===== src/rtl/lc3_decode_stage_if.sv =====
// rtl/lc3_decode_stage_if.sv - decode stage bus: fetch-side capture inputs and decode_out fields (LC3_DECODE_ILLEGAL_CNT_EN adds illegal_cnt)
interface lc3_decode_stage_if;
    logic        enable_decode;
    logic [15:0] dout;
    logic [15:0] npc_in;
    logic [15:0] IR;
    logic [15:0] npc_out;
    logic [1:0]  W_Control;
    logic        Mem_Control;
    logic [5:0]  E_Control;
`ifdef LC3_DECODE_ILLEGAL_CNT_EN
    logic [7:0]  illegal_cnt;

    modport master (
        input  enable_decode, dout, npc_in,
        output IR, npc_out, W_Control, Mem_Control, E_Control, illegal_cnt
    );
    modport slave (
        output enable_decode, dout, npc_in,
        input  IR, npc_out, W_Control, Mem_Control, E_Control, illegal_cnt
    );
`else
    modport master (
        input  enable_decode, dout, npc_in,
        output IR, npc_out, W_Control, Mem_Control, E_Control
    );
    modport slave (
        output enable_decode, dout, npc_in,
        input  IR, npc_out, W_Control, Mem_Control, E_Control
    );
`endif
endinterface


===== src/rtl/lc3_decode_stage.sv =====
// rtl/lc3_decode_stage.sv - LC3 decode stage: registers IR/npc and W/Mem/E controls
// Optional illegal-opcode counter enabled by LC3_DECODE_ILLEGAL_CNT_EN.
module lc3_decode_stage (
    input  logic                 clock,
    input  logic                 reset,
    lc3_decode_stage_if.master   bus
);

    logic [1:0] w_next;
    logic       mem_next;
    logic [5:0] e_next;
    logic       illegal_op;

    // E field layout: {alu[1:0], pcselect1[1:0], pcselect2, op2select}
    always_comb begin
        w_next     = 2'd0;
        mem_next   = 1'b0;
        e_next     = 6'd0;
        illegal_op = 1'b0;
        case (bus.dout[15:12])
            4'b0001: e_next = {2'b00, 2'b00, 1'b0, ~bus.dout[5]};
            4'b0101: e_next = {2'b01, 2'b00, 1'b0, ~bus.dout[5]};
            4'b1001: e_next = {2'b10, 2'b00, 1'b0, 1'b0};
            4'b0000: e_next = {2'b00, 2'b01, 1'b1, 1'b0};
            4'b1100: e_next = {2'b00, 2'b11, 1'b0, 1'b0};
            4'b0010: begin
                e_next = {2'b00, 2'b01, 1'b1, 1'b0};
                w_next = 2'd1;
            end
            4'b0110: begin
                e_next = {2'b00, 2'b10, 1'b0, 1'b0};
                w_next = 2'd1;
            end
            4'b1010: begin
                e_next   = {2'b00, 2'b01, 1'b1, 1'b0};
                w_next   = 2'd1;
                mem_next = 1'b1;
            end
            4'b1110: begin
                e_next = {2'b00, 2'b01, 1'b1, 1'b0};
                w_next = 2'd2;
            end
            4'b0011: e_next = {2'b00, 2'b01, 1'b1, 1'b0};
            4'b0111: e_next = {2'b00, 2'b10, 1'b0, 1'b0};
            4'b1011: begin
                e_next   = {2'b00, 2'b01, 1'b1, 1'b0};
                mem_next = 1'b1;
            end
            default: illegal_op = 1'b1;
        endcase
    end

    always_ff @(posedge clock or posedge reset) begin
        if (reset) begin
            bus.IR          <= 16'd0;
            bus.npc_out     <= 16'd0;
            bus.W_Control   <= 2'd0;
            bus.Mem_Control <= 1'b0;
            bus.E_Control   <= 6'd0;
        end else if (bus.enable_decode) begin
            bus.IR          <= bus.dout;
            bus.npc_out     <= bus.npc_in;
            bus.W_Control   <= w_next;
            bus.Mem_Control <= mem_next;
            bus.E_Control   <= e_next;
        end
    end

`ifdef LC3_DECODE_ILLEGAL_CNT_EN
    // Saturating: a stuck stream of bad opcodes must not wrap back to a small count
    always_ff @(posedge clock or posedge reset) begin
        if (reset) begin
            bus.illegal_cnt <= 8'd0;
        end else if (bus.enable_decode && illegal_op && (bus.illegal_cnt != 8'hFF)) begin
            bus.illegal_cnt <= bus.illegal_cnt + 8'd1;
        end
    end
`else
    logic unused_illegal;
    assign unused_illegal = illegal_op;
`endif

endmodule


===== src/flat_wrapper.sv =====
// flat-port wrapper written by rule: the top's interface ports become plain ports
module lc3_decode_stage_flat 
  (clock, reset, bus_enable_decode, bus_dout, bus_npc_in, bus_IR, bus_npc_out, bus_W_Control, bus_Mem_Control, bus_E_Control);
  lc3_decode_stage_if bus_i ();
  input  logic clock;
  input  logic reset;
  input wire logic [$bits(bus_i.enable_decode)-1:0] bus_enable_decode;
  input wire logic [$bits(bus_i.dout)-1:0] bus_dout;
  input wire logic [$bits(bus_i.npc_in)-1:0] bus_npc_in;
  output wire logic [$bits(bus_i.IR)-1:0] bus_IR;
  output wire logic [$bits(bus_i.npc_out)-1:0] bus_npc_out;
  output wire logic [$bits(bus_i.W_Control)-1:0] bus_W_Control;
  output wire logic [$bits(bus_i.Mem_Control)-1:0] bus_Mem_Control;
  output wire logic [$bits(bus_i.E_Control)-1:0] bus_E_Control;
  assign bus_i.enable_decode = bus_enable_decode;
  assign bus_i.dout = bus_dout;
  assign bus_i.npc_in = bus_npc_in;
  assign bus_IR = bus_i.IR;
  assign bus_npc_out = bus_i.npc_out;
  assign bus_W_Control = bus_i.W_Control;
  assign bus_Mem_Control = bus_i.Mem_Control;
  assign bus_E_Control = bus_i.E_Control;
  lc3_decode_stage u_core (.clock(clock), .reset(reset), .bus(bus_i));
endmodule

===== config.mk =====
export PLATFORM = ihp-sg13g2
export DESIGN_NAME = lc3_decode_stage_flat
export DESIGN_NICKNAME = d
export VERILOG_FILES = /design/src/rtl/lc3_decode_stage_if.sv /design/src/rtl/lc3_decode_stage.sv /design/src/flat_wrapper.sv
export SDC_FILE = /design/constraint.sdc
export NUM_CORES = 1
export LEC_CHECK = 0
export BUFFER_PORTS_ARGS = -buffer_cell sg13g2_buf_2
export CORE_MARGIN = 24
export CORE_UTILIZATION = 54
export CTS_BUF_LIST = sg13g2_buf_8
export CTS_CLUSTER_SIZE = 6
export DETAILED_ROUTE_END_ITERATION = 7
export PLACE_DENSITY = 0.9
export SLEW_MARGIN = 10
export SYNTH_ARGS = -nofsm -noshare
export SYNTH_HDL_FRONTEND = slang
export SYNTH_SLANG_ARGS = --single-unit
export TNS_END_PERCENT = 5

===== constraint.sdc =====
create_clock -name clock -period 3.7 [get_ports clock]
set_clock_uncertainty 0.15 [all_clocks]
set_input_delay 0.74 -clock clock [delete_from_list [all_inputs] [get_ports clock]]
set_output_delay 0.74 -clock clock [all_outputs]
set_load 0.02 [all_outputs]

After elaboration in Yosys (flattened, before gate mapping)
Cells that the tools add are included.

storage, ports and cells
  register bits = 41
  latch bits = 0
  RAM bits = 0
  memory bits (read-only) = 0
  word-level logic and storage cells = 25
  memories = 0

operators by class
  add/subtract/negate cells = 0
  $mul = 0
  divide/modulo/power cells = 0
  magnitude comparators = 0
  equality and inequality tests = 11
  shift-type cells = 0
  multiplexer cells = 3
  bitwise operators = 1
  reductions and logical operators = 5

operators with widths
  cell                                                  number
  case mux 6 bit (6 select lines)                       1
  equality test 4 bit (second input constant)           5
  equality test 4 x 3 -> 1 bit (second input constant)  3
  equality test 4 x 2 -> 1 bit (second input constant)  2
  OR reduction 6 bit                                    1
  equality test 4 x 1 -> 1 bit (second input constant)  1
  zero test 4 bit                                       1
  case mux 2 bit (2 select lines)                       1
  OR reduction 2 bit                                    2
  OR reduction 3 bit                                    1
  two-way mux 1 bit                                     1
  NOT 1 bit                                             1

Depth between registers and ports, before layout
Gate-level depths: netlist of run 1.

  depth after elaboration = 3
  depth in mapped cells = 4

Worst setup path after synthesis of run 1
No wires, ideal clock.

  path kind = input-to-reg
  start point = input port bus_enable_decode
  end point = register, netlist name u_core.bus.IR[10]
  setup time = 122 ps
  arrival = 1016 ps
  path slack = 2412 ps
  cell stages on the path = 3
  path buffers = 2
  cells stage by stage = buf_16 buf_16 mux2_1

RTL lines
  element      line               text
  from (decl)  flat_wrapper.sv:7  input wire logic [$bits(bus_i.enable_decode)-1:0] bus_enable_decode;

No word-level cell between the ends.

Worst setup path in the final report of run 1
  start point = input port bus_enable_decode
  end point = register, netlist name u_core.bus.npc_out[0]

No word-level cell between the ends.

==> results summary, run 1 <==
The static leakage came out at between 100 and 150 nW. The clock slew at the register clock pins of the worst setup and hold paths came out at 0.03 ns. The netlist uses 17 different library cells. The logic depth of the worst register-to-register path is 2. The worst-case headroom to the max-slew limit came out at 90.9%.

Sorting the synthesized cells by area gives the leading types as sg13g2_dfrbpq_1 64%, sg13g2_mux2_1 18%, sg13g2_buf_16 5.8%. The first-pass iteration count of the detailed router came out at 4. The combined global-route utilization of all metal layers came out at 5.92%.

The synthesized-area fraction occupied by and/or/nand/nor cells is 7.01%. The worst register-to-register path has a setup slack of just over 3 ns. The post-layout minimum cycle time came out at 1.74 ns.

Entering global routing, the biggest net connects 9 pins. The number of endpoints failing setup at the final stage came out at 0. The worst hold path belongs to the class flip-flop to flip-flop.

Post-CTS repair changed the size of 0 cells. The number of warnings issued by yosys came out at 1. The worst setup path is captured at a flip-flop.

The placer's final routability congestion estimate is 0.569. The flow ran to the end, and the final reports show no timing, DRC or antenna violations. The synthesized netlist devotes 3.07% of its cell area to compound gates. The initial antenna violation count came to 0.

Buffers added to address setup during post-CTS repair amount to 0. The clock tree from TritonCTS is built. The die is 124 um tall. During I/O placement, the number of pins put on the boundary was 76. The post-cts hold buffer count is 0. The root buffer cell is sg13g2_buf_8. Port buffering added 75 buffers. Setup repair after global routing left no endpoint under its margin. The deepest level of the CTS H-tree came out at 3. When the netlist entered floorplanning its net count stood at 152. STA classifies the critical path startpoint as an input port. The standard cell area after detailed placement is around 3700 um^2. The number of global-route vias before repair came out at 1291. The endpoint identified for the worst register-to-register timing path is u_core.bus.E_Control[2].

Of all nets on the critical path, the largest fanout is 8. The cell depth of the worst hold path came out at 2. After synthesis the netlist holds a flip-flop and latch count of 41.

The final instance area is just under 4000 um^2. The clock insertion delay at the later pin of the skew report is 0.16 ns. Using the TritonRoute via totals, the vias-per-cell ratio works out to 5.28. The number of sinks driven by the clock tree is ~40. The number of max-fanout violations in the final report is 0. The reported max-cap violation count came out at 0. The count of nets left with antenna violations after detail routing came out at 0. The launching point of the worst reg2reg path is u_core.bus.E_Control[2].

The most used flip-flop cell after synthesis is sg13g2_dfrbpq_1. Of the post-synthesis cell area, the dominant cell type holds 64.2%. The share of post-route cells with drive strength above 1 came out at between 40 and 50%. The CTS buffer count came out at 9. IR analysis of the VDD net gives a maximum drop of 5.07 mV. The multi-input combinational cells in the finished layout cover a total of 878 um^2. The number of hold violations in the final report came to 0. The max-slew violation total from the final report is 0. The mapped netlist covers 3130 um^2. The path with the worst hold slack has its endpoint at u_core.bus.E_Control[3]. The area added between synthesis and finish is 26.0%.

In this run the horizontal extent of the chip is 124 um. The cell count after synthesis came out at 117. The largest buffer count on any clock path came out at 2. The startpoint-to-endpoint class of the critical path is input port to flip-flop. The total inserted antenna cells is 0.

The remaining global-route overflow is 0. After detailed routing, the average wire length per cell comes to 30.1 um. The area of the die came out at 15400 um^2.

The dominant combinational cell family by area after synthesis is multiplexers. The portion of netlist area occupied by mux cells came out at 18.0%. Across all layers, the routed design uses 1135 vias. After the last flow step, the layout net total stands at 245. The upper clock frequency limit is 0.576 GHz.

The portion of the clock cycle consumed by the worst path in the final layout is 46.9%. The final wirelength came out at about 6.5 mm. Summing all flip-flop and latch instances after layout gives about 2000 um^2. The sum of negative setup slack came out at 0 ns. Once the floorplan was initialized, standard cells occupied 57.5% of the core. The commonest cells after synthesis are 41 x sg13g2_dfrbpq_1, 31 x sg13g2_mux2_1, 9 x sg13g2_o21ai_1, 8 x sg13g2_nand2b_1, 7 x sg13g2_inv_1. The number of DRC violations after detailed routing is 0.

After synthesis, the mean cell area works out to between 20 and 30 um^2. sg13g2_dfrbpq_1 takes more of the synthesized area than any other cell. The design received a total of 0 well taps at floorplan.

The number of DRC violations after detailed-routing iteration 0 is 110. The endpoint required time on the critical path came out at 3.60 ns. The half-perimeter wire length of the detailed placement result is 5.48 mm.

Summing the areas of all xor and xnor instances in the mapped netlist gives 0% of the synthesized area. The final-layout fill cell count came out at ~230. The first-pass GRT wire length is slightly below 10 mm. The total power divided by cell area came out at 270 nW/um^2. The total area inside the core boundary comes to approximately 5400 um^2. The number of placement rows came out at 19. The sequential element share of the synthesized area is between 60 and 70%.

The slew at the pin closest to its max-slew limit is 0.227 ns. STA puts the critical path data arrival time at roughly 1.6 ns. In this run the most critical hold path is launched from u_core.bus.E_Control[3]. The most common cell in the synthesized netlist is sg13g2_dfrbpq_1.
-- power breakdown --
group	internal (mW)	total, mW	switching (mW)
Combinational	0.0561	0.117	0.0605
Sequential	0.637	0.651	0.0133
Clock	0.184	0.296	0.111
Total	0.878	1.06	0.185
-- critical path, cell delays in order --
cell and delay, ns:
sg13g2_buf_2 0.08, sg13g2_buf_1 0.16, sg13g2_buf_1 0.21, sg13g2_buf_1 0.24, sg13g2_mux2_1 0.21
-- kinds of logic (layout without fill, tap and decap cells) --
logic type             Yosys count  count (layout)
DFF                             41              41
muxes                           31              31
and+or+nand+nor                 23              23
buffers and inverters           12             110
AOI/OAI and AO/OA               10              10
-- state kept, by name (all words and copies together) (netlist names) --
signal / cells
u_core.bus.Mem_Control: 1
u_core.bus.E_Control: 6
u_core.bus.W_Control: 2
u_core.bus.IR: 16
u_core.bus.npc_out: 16
-- how the worst max path moves through the flow --
stage / from / end / slack, ns / cells after the start
after floorplan: reset / u_core.bus.E_Control[0] / 1.89 / 1
after detailed placement: bus_enable_decode / u_core.bus.npc_out[0] / 1.79 / 5
final: bus_enable_decode / u_core.bus.npc_out[0] / 1.96 / 5
after global placement: bus_enable_decode / u_core.bus.npc_out[7] / 1.83 / 5
after CTS: bus_enable_decode / u_core.bus.npc_out[0] / 1.96 / 5
after global routing: bus_enable_decode / u_core.bus.npc_out[0] / 1.89 / 5
-- area by class of cell --
class / count / share of cell area (%)
inverter: 7 / 0.966
sequential: 41 / 50.9
multi-input combinational: 64 / 22.3
timing repair buffer: 87 / 19.5
clock buffer: 9 / 5.38
clock inverter: 7 / 0.966
-- routing by layer --
metal | track usage, % | wire length [um]
Metal2 | 15.6 | 3650
Metal4 | 0 | 52
Metal3 | 8.85 | 2770
Metal5 | 0 | 0
-- per-stage QoR --
step	power (mW)	hold WS (ns)	setup WS (ns)	instances	utilization, %
6_report	1.06	0.141	1.96	215	72.4
5_1_grt	1.10	0.161	1.89	215	72.4
4_1_cts	1.07	0.143	1.96	215	72.4
3_5_place_dp	0.773	0.134	1.79	199	67.8
3_3_place_gp	0.768	0.133	1.83	199	67.8
2_1_floorplan	0.724	0.176	1.89	117	-
-- cell usage in the layout (no fill, tap or decap), types with 2 or more instances in the layout --
master           netlist  layout
sg13g2_o21ai_1         9       9
sg13g2_buf_1           0      12
sg13g2_nor2b_1         2       2
sg13g2_dfrbpq_1       41      41
sg13g2_nand3_1         3       3
sg13g2_buf_8           1       9
sg13g2_nand2_1         2       2
sg13g2_nand4_1         2       2
sg13g2_nor2b_2         2       2
sg13g2_buf_2           0      75
sg13g2_mux2_1         31      31
sg13g2_nand2b_1        8       8
sg13g2_inv_1           7      14
Note: power is estimated with default switching activity, not from simulation.
==> run 2, diff against run 1 <==
--- a/config.mk
+++ b/config.mk
@@ -7,11 +7,11 @@
 export LEC_CHECK = 0
 export BUFFER_PORTS_ARGS = -buffer_cell sg13g2_buf_2
 export CORE_MARGIN = 24
-export CORE_UTILIZATION = 54
+export CORE_UTILIZATION = 45
 export CTS_BUF_LIST = sg13g2_buf_8
 export CTS_CLUSTER_SIZE = 6
 export DETAILED_ROUTE_END_ITERATION = 7
-export PLACE_DENSITY = 0.9
+export PLACE_DENSITY = 0.8
 export SLEW_MARGIN = 10
 export SYNTH_ARGS = -nofsm -noshare
 export SYNTH_HDL_FRONTEND = slang
==> constraint.sdc (replaced) <==
create_clock -name clock -period 1.55 [get_ports clock]
set_clock_uncertainty 0.15 [all_clocks]
set_input_delay 0.31 -clock clock [delete_from_list [all_inputs] [get_ports clock]]
set_output_delay 0.31 -clock clock [all_outputs]
set_load 0.02 [all_outputs]
==> results summary, run 2 (synthesis gave the netlist of run 1 again) <==
The cell depth of the worst hold path came to 2 (unchanged). The total power divided by cell area came out at 635 nW/um^2 (+140%). STA classifies the critical path startpoint as an input port. The top-level port count was 76 (unchanged). The end-of-flow core utilization came out at 60.8% (-12 points). The largest buffer count on any clock path came out at 2 (unchanged). The largest registers in the layout are u_core.bus.IR: 16 flops, u_core.bus.npc_out: 16 flops, u_core.bus.E_Control: 6 flops.

The flow ran to the end, and the final reports show no timing, DRC or antenna violations. The y dimension of the die is 131 um (+5.9%). The reported max-cap violation count came to 0 (unchanged). Setup repair after global routing left no endpoint under its margin.

The standard cell area after detailed placement is 3760 um^2 (+1.8%). The cell class contributing the biggest share of worst-path delay is buffers and inverters. The initial antenna violation count came out at 0 (unchanged). The pre-CTS worst setup slack came out at 0.359 ns (-1.43 ns). The maximum ir drop on the vdd rail is 2.56 mV (-49%). The total number of vias was 1102 (-2.9%). The top cell types in the final layout, fill and taps aside, are 78 x sg13g2_buf_2, 41 x sg13g2_dfrbpq_1, 31 x sg13g2_mux2_1, 14 x sg13g2_inv_1.

The deepest level of the CTS H-tree was 3 (unchanged). The worst-case headroom to the max-slew limit came out at 91.0% (+0.099 points). The first-pass GRT wire length is 9.17 mm (-5.8%). The total design power came out at 2.54 mW (+140%). The endpoint of the worst hold-timing path is u_core.bus.IR[13]. The startpoint-to-endpoint class of the critical path is input port to flip-flop.

The remaining global-route overflow came to 0 (unchanged). The count of buffering cells on the critical path with inverters included came out at 3 (-1). The combined global-route utilization of all metal layers came out at 4.96% (-0.97 points). The first-pass iteration count of the detailed router was 2 (-2).

The number of DRC violations after detailed routing is 0 (unchanged). The well-tap cell count came out at 0 (unchanged). The arrival time reported for the critical path endpoint was 0.90 ns (-0.73 ns). The count of nets left with antenna violations after detail routing is 0 (unchanged). The average detailed-routed wire length per instance came to 28.0 um (-6.9%). The logic depth of the worst register-to-register path was 2 (unchanged).

On the critical path, the stage with the largest delay is an instance of sg13g2_mux2_1. Static timing analysis puts the maximum clock frequency at around 1.0 GHz. The number of hold violations in the final report is 0 (unchanged). The source of the worst hold timing path is u_core.bus.IR[13]. The max-slew violation total from the final report is 0 (unchanged). Walking the worst path, the cells encountered are buf_2 > buf_8 > buf_1 > mux2_1. The clock slew at the register clock pins of the worst setup and hold paths came to 0.03 ns (about the same). The post-layout minimum cycle time came out at 0.997 ns. The post-cts hold buffer count is 0 (unchanged).

The mean number of vias per cell came to 5.03 (-4.7%). The final wirelength came out at 6.14 mm (-5.1%). The worst-case hold slack was 0.142 ns (+0.00134 ns). The portion of the clock cycle consumed by the worst path in the final layout came out at between 60% and 70%. The number of endpoints failing setup at the final stage is 0 (unchanged). TritonCTS built the clock tree. The starting density of the core came out at 47.5% (-10 points). The peak fanout along the critical path came out at 8 (unchanged). The path class of the lowest-slack min-delay path is flip-flop to flip-flop. The setup fix buffers added after clock tree synthesis is 0 (unchanged). The non-filler instance count after layout is 219 (+1.9%). The slew at the pin closest to its max-slew limit is 0.225 ns (-0.00248 ns).

STA classifies the critical path endpoint as a flip-flop. The number of placed cells counting well taps is 203 (+2.0%). The number of placement rows is 21 (+2).

The chip width came out at 131 um (+5.9%). The net count of the finished layout came out at 249 (+1.6%). The minimum setup slack among reg-to-reg paths is 0.95 ns (-2.15 ns). The endpoint required time on the critical path came out at 1.45 ns (-2.15 ns).

The number of DRC violations after detailed-routing iteration 0 came out at 48 (-56%). The static leakage is 192 nW (+51%). Leaving out fill and tap cells, the most frequent cell in the layout is sg13g2_buf_2. The number of sinks driven by the clock tree is 41 (unchanged). Clock tree synthesis selected as its root buffer the cell sg13g2_buf_8. The area added between synthesis and finish came out at 28.1%. The sum of negative setup slack is 0 ns (unchanged).

The area of the core region is 6590 um^2 (+21%). The largest incremental delay on the critical path came to 0.20 ns (-0.04 ns). The worst register-to-register path ends at u_core.bus.Mem_Control. The number of global-route vias before repair came out at 1287 (-0.31%).

The final instance area came to 4010 um^2 (+1.7%). The worst register-to-register path begins at u_core.bus.Mem_Control. The area of the die was 17300 um^2 (+12%). The placer's final routability congestion estimate is 0.545 (-4.3%). The clock insertion delay at the later pin of the skew report came out at 0.17 ns (about the same). The share of post-route cells with drive strength above 1 came out at 42.5% (+1.5 points).

The number of gates resized after cts came to 0 (unchanged). The total inserted antenna cells is 0 (unchanged). The half-perimeter wire length of the detailed placement result is 5.12 mm (-6.6%). The number of input and output port buffers inserted came out at 75 (unchanged). The pin count of the biggest net entering global routing is 9 (unchanged). The least setup slack across all paths after layout is 0.553 ns (-1.41 ns). The CTS buffer count is 9 (unchanged).

The number of max-fanout violations in the final report came to 0 (unchanged).
[run 2: cell count changes in the layout (fill, tap and decap cells not counted)]
cell	before	now
sg13g2_buf_1	12	11
sg13g2_buf_8	9	11
sg13g2_buf_2	75	78
[run 2: cell type report]
type | count | area (um^2)
timing repair buffer | 91 | 835
sequential | 41 | 2010
clock buffer | 9 | 212
clock inverter | 7 | 38.1
fill | 335 | 2580
multi-input combinational | 64 | 878
inverter | 7 | 38.1
[run 2: how the worst max path moves through the flow]
| stage | startpoint | endpoint | slack, ns | cells after the start |
|---|---|---|---|---|
| floorplan | reset | u_core.bus.E_Control[0] | 0.17 | 1 |
| global placement | bus_enable_decode | u_core.bus.IR[10] | 0.38 | 4 |
| detailed placement | bus_enable_decode | u_core.bus.IR[3] | 0.36 | 4 |
| CTS | bus_enable_decode | u_core.bus.npc_out[1] | 0.55 | 4 |
| global route | bus_enable_decode | u_core.bus.npc_out[1] | 0.52 | 4 |
| finish | bus_enable_decode | u_core.bus.npc_out[1] | 0.55 | 4 |
[run 2: metal layers]
| metal | wire, um | up-vias | GRT usage, % |
|---|---|---|---|
| Metal3 | 2800 | 0 | 8.40 |
| Metal2 | 3340 | 472 | 11.8 |
| Metal4 | 0 | 0 | 0 |
| Metal5 | 0 | - | 0 |
| Metal1 | - | 630 | - |
[run 2: power by group]
part / total (mW) / internal [mW] / switching, mW
registers: 1.55 / 1.52 / 0.0298
logic: 0.280 / 0.140 / 0.140
clock network: 0.713 / 0.440 / 0.274
[run 2: worst min-delay path, cell delays in order (launching register included)]
cell	delay, ns
sg13g2_dfrbpq_1	0.17
sg13g2_inv_1	0.04
sg13g2_o21ai_1	0.05
==> run 3, diff against run 2 <==
==> constraint.sdc (replaced) <==
create_clock -name clock -period 0.82 [get_ports clock]
set_clock_uncertainty 0.15 [all_clocks]
set_input_delay 0.164 -clock clock [delete_from_list [all_inputs] [get_ports clock]]
set_output_delay 0.164 -clock clock [all_outputs]
set_load 0.02 [all_outputs]
==> results summary, run 3 (synthesis gave the netlist of run 1 again) <==
The initial antenna violation count is 0 (unchanged). The mean number of vias per cell came out at 5.14 (+2.2%). The end-of-flow core utilization is 64.3% (+3.5 points). The count of buffering cells on the critical path with inverters included is 1 (-2). The number of gates resized after cts is 0 (unchanged). The post-layout minimum cycle time is 0.776 ns. The first-pass GRT wire length is 9.76 mm (+6.4%).

The sum of negative setup slack is 0 ns (unchanged). The worst-case hold slack came out at 0.0346 ns (-0.108 ns). The share of post-route cells with drive strength above 1 came out at 44.1% (+1.6 points). The worst path uses 94.6% of the clock period. Leaving out fill and tap cells, the most frequent cell in the layout is sg13g2_buf_2. The y dimension of the die is 131 um (unchanged).

The worst-case headroom to the max-slew limit came out at 94.6% (+3.6 points). The average detailed-routed wire length per instance came to 27.5 um (-1.8%). The total inserted antenna cells is 0 (unchanged). The arrival time reported for the critical path endpoint was 0.46 ns (-0.44 ns). The flow ran to the end, and the final reports show no timing, DRC or antenna violations.

The number of DRC violations after detailed-routing iteration 0 was 72 (+50%). The endpoint of the worst register-to-register path is u_core.bus.Mem_Control. The final instance area is 4240 um^2 (+5.7%). The share of total power in combinational logic came out at 12.0% (+1.0 points).

The slew at the pin closest to its max-slew limit came to 0.134 ns (-0.0906 ns). The logic depth of the worst register-to-register path is 2 (unchanged). The non-filler instance count after layout came to 229 (+4.6%). The top-level port count came out at 76 (unchanged). The startpoint-to-endpoint class of the critical path is flip-flop to output pin. The launching point of the worst reg2reg path is u_core.bus.Mem_Control. The CTS buffer count was 9 (unchanged). The area of the die came to 17300 um^2 (unchanged).

The count of nets left with antenna violations after detail routing is 0 (unchanged). The reported max-cap violation count came out at 0 (unchanged). The switching fraction of total power is 17.4% (+0.023 points).

The post-cts hold buffer count came out at 0 (unchanged). The starting density of the core came out at 47.5% (unchanged). The number of input and output port buffers inserted came out at 75 (unchanged). The clock insertion delay at the later pin of the skew report came to 0.17 ns (about the same). The worst setup path is launched from a flip-flop. The well-tap cell count came out at 0 (unchanged).

In the final layout, the registers with the most flip-flops are u_core.bus.IR: 16 flops, u_core.bus.npc_out: 16 flops, u_core.bus.E_Control: 6 flops. STA classifies the critical path endpoint as an output pin. The largest incremental delay on the critical path came out at 0.19 ns (about the same). The minimum setup slack among reg-to-reg paths came out at 0.22 ns (-0.73 ns). The Metal4 wirelength from detailed routing came out at 21 um (+21 um).

Setup repair after global routing left no endpoint under its margin. The total design power came out at 4.87 mW (+91%). The Metal3 routed wirelength was 2.78 mm (-0.79%). The sum of routed wire segments on Metal2 is 3.51 mm (+5.0%). The number of placed cells counting well taps came out at 213 (+4.9%). The maximum ir drop on the vdd rail was 8.69 mV (+240%). The endpoint required time on the critical path is 0.51 ns (-0.94 ns).

The number of placement rows is 21 (unchanged). The max-slew violation total from the final report came out at 0 (unchanged). The number of hold violations in the final report is 0 (unchanged).

The number of sinks driven by the clock tree is 41 (unchanged). The clock share of power came out at 27.7% (-0.3 points). The clock tree from TritonCTS is built. The least setup slack across all paths after layout is 0.0441 ns (-0.509 ns).

The remaining global-route overflow is 0 (unchanged). The area of the core region came out at 6590 um^2 (unchanged). Among cell families on the critical path, the largest total delay comes from flip-flops.

The total power divided by cell area is 1150 nW/um^2 (+81%). The pin count of the biggest net entering global routing came out at 9 (unchanged). The number of DRC violations after detailed routing is 0 (unchanged). The upper clock frequency limit came out at 1.29 GHz. The total internal power came out at 4.02 mW (+91%).

The setup fix buffers added after clock tree synthesis is 0 (unchanged). The total number of vias came out at 1178 (+6.9%). The cell depth of the worst hold path is 2 (unchanged). The combined global-route utilization of all metal layers came out at 5.20% (+0.24 points). The share of power burned in registers is 60.3% (-0.7 points).

The capture point of the critical path is bus_npc_out[11]. The signal on the critical path passes through buf_2. The static leakage is 183 nW (-4.4%). The instance count on the critical path is 1 (-3). The final-layout fill cell count is 317 (-5.4%). The min-delay analysis places its worst path in the category input port to flip-flop.

The number of global-route vias before repair is 1369 (+6.4%). On the critical path, the stage with the largest delay is an instance of sg13g2_dfrbpq_1. In the layout the commonest cells are 77 x sg13g2_buf_2, 41 x sg13g2_dfrbpq_1, 31 x sg13g2_mux2_1, 18 x sg13g2_buf_8, 14 x sg13g2_buf_1. The critical path starts at u_core.bus.npc_out[11]. The area added between synthesis and finish came out at 35.4%. CTS placed an instance of sg13g2_buf_8 at the clock tree root.

The half-perimeter wire length of the detailed placement result is 5.33 mm (+4.2%). The pre-CTS worst setup slack is -0.0622 ns (-0.421 ns). The number of max-fanout violations in the final report was 0 (unchanged).

The standard cell area after detailed placement came out at 3970 um^2 (+5.7%). The number of endpoints failing setup at the final stage was 0 (unchanged). The largest buffer count on any clock path is 2 (unchanged). The deepest level of the CTS H-tree is 3 (unchanged). The switching power came out at 0.849 mW (+91%). The net count of the finished layout came to 259 (+4.0%). The first-pass iteration count of the detailed router is 2 (unchanged). The clock slew at the register clock pins of the worst setup and hold paths came to 0.03 ns (about the same). The placer's final routability congestion estimate is 0.556 (+2.2%). The final wirelength came out at 6.31 mm (+2.7%).

The chip width was 131 um (unchanged). The peak fanout along the critical path is 2 (-6).
-- run 3: cell types whose count changed in the layout (fill, tap and decap cells not counted), sizes merged --
cell / change
buf: +10
-- run 3: how the worst min path moves through the flow --
stage | to | start
6_report | u_core.bus.IR[3] | bus_dout[3]
5_1_grt | u_core.bus.npc_out[15] | bus_npc_in[15]
3_5_place_dp | u_core.bus.E_Control[3] | u_core.bus.E_Control[3]
4_1_cts | u_core.bus.npc_out[2] | bus_npc_in[2]
3_3_place_gp | u_core.bus.E_Control[0] | u_core.bus.E_Control[0]
2_1_floorplan | u_core.bus.IR[13] | bus_enable_decode
-- run 3: power by group through the flow --
stage               sequential, mW  clock, mW  combinational, mW
floorplan                     3.05          0              0.218
global placement              2.95          0              0.582
finish                        2.93       1.35              0.582
CTS                           2.94       1.38              0.592
global route                  2.95       1.46              0.631
detailed placement            2.96          0              0.590
-- run 3: area by class of cell --
| cell class | instances | area (um^2) | share of cell area [%] |
|---|---|---|---|
| Timing Repair Buffer | 101 | 1060 | 25.0 |
| Clock inverter | 7 | 38.1 | 0.899 |
| Inverter | 7 | 43.5 | 1.03 |
| Clock buffer | 9 | 212 | 5.01 |
| Sequential cell | 41 | 2010 | 47.4 |
| Multi-Input combinational cell | 64 | 878 | 20.7 |
-- run 3: metal layers --
metal   share of wire (%)  GRT usage (%)  vias up
Metal1                  -              -      657
Metal2                 56           13.0      517
Metal3                 44           8.32        4
Metal4               0.33              0        0
Metal5                  0              0        -
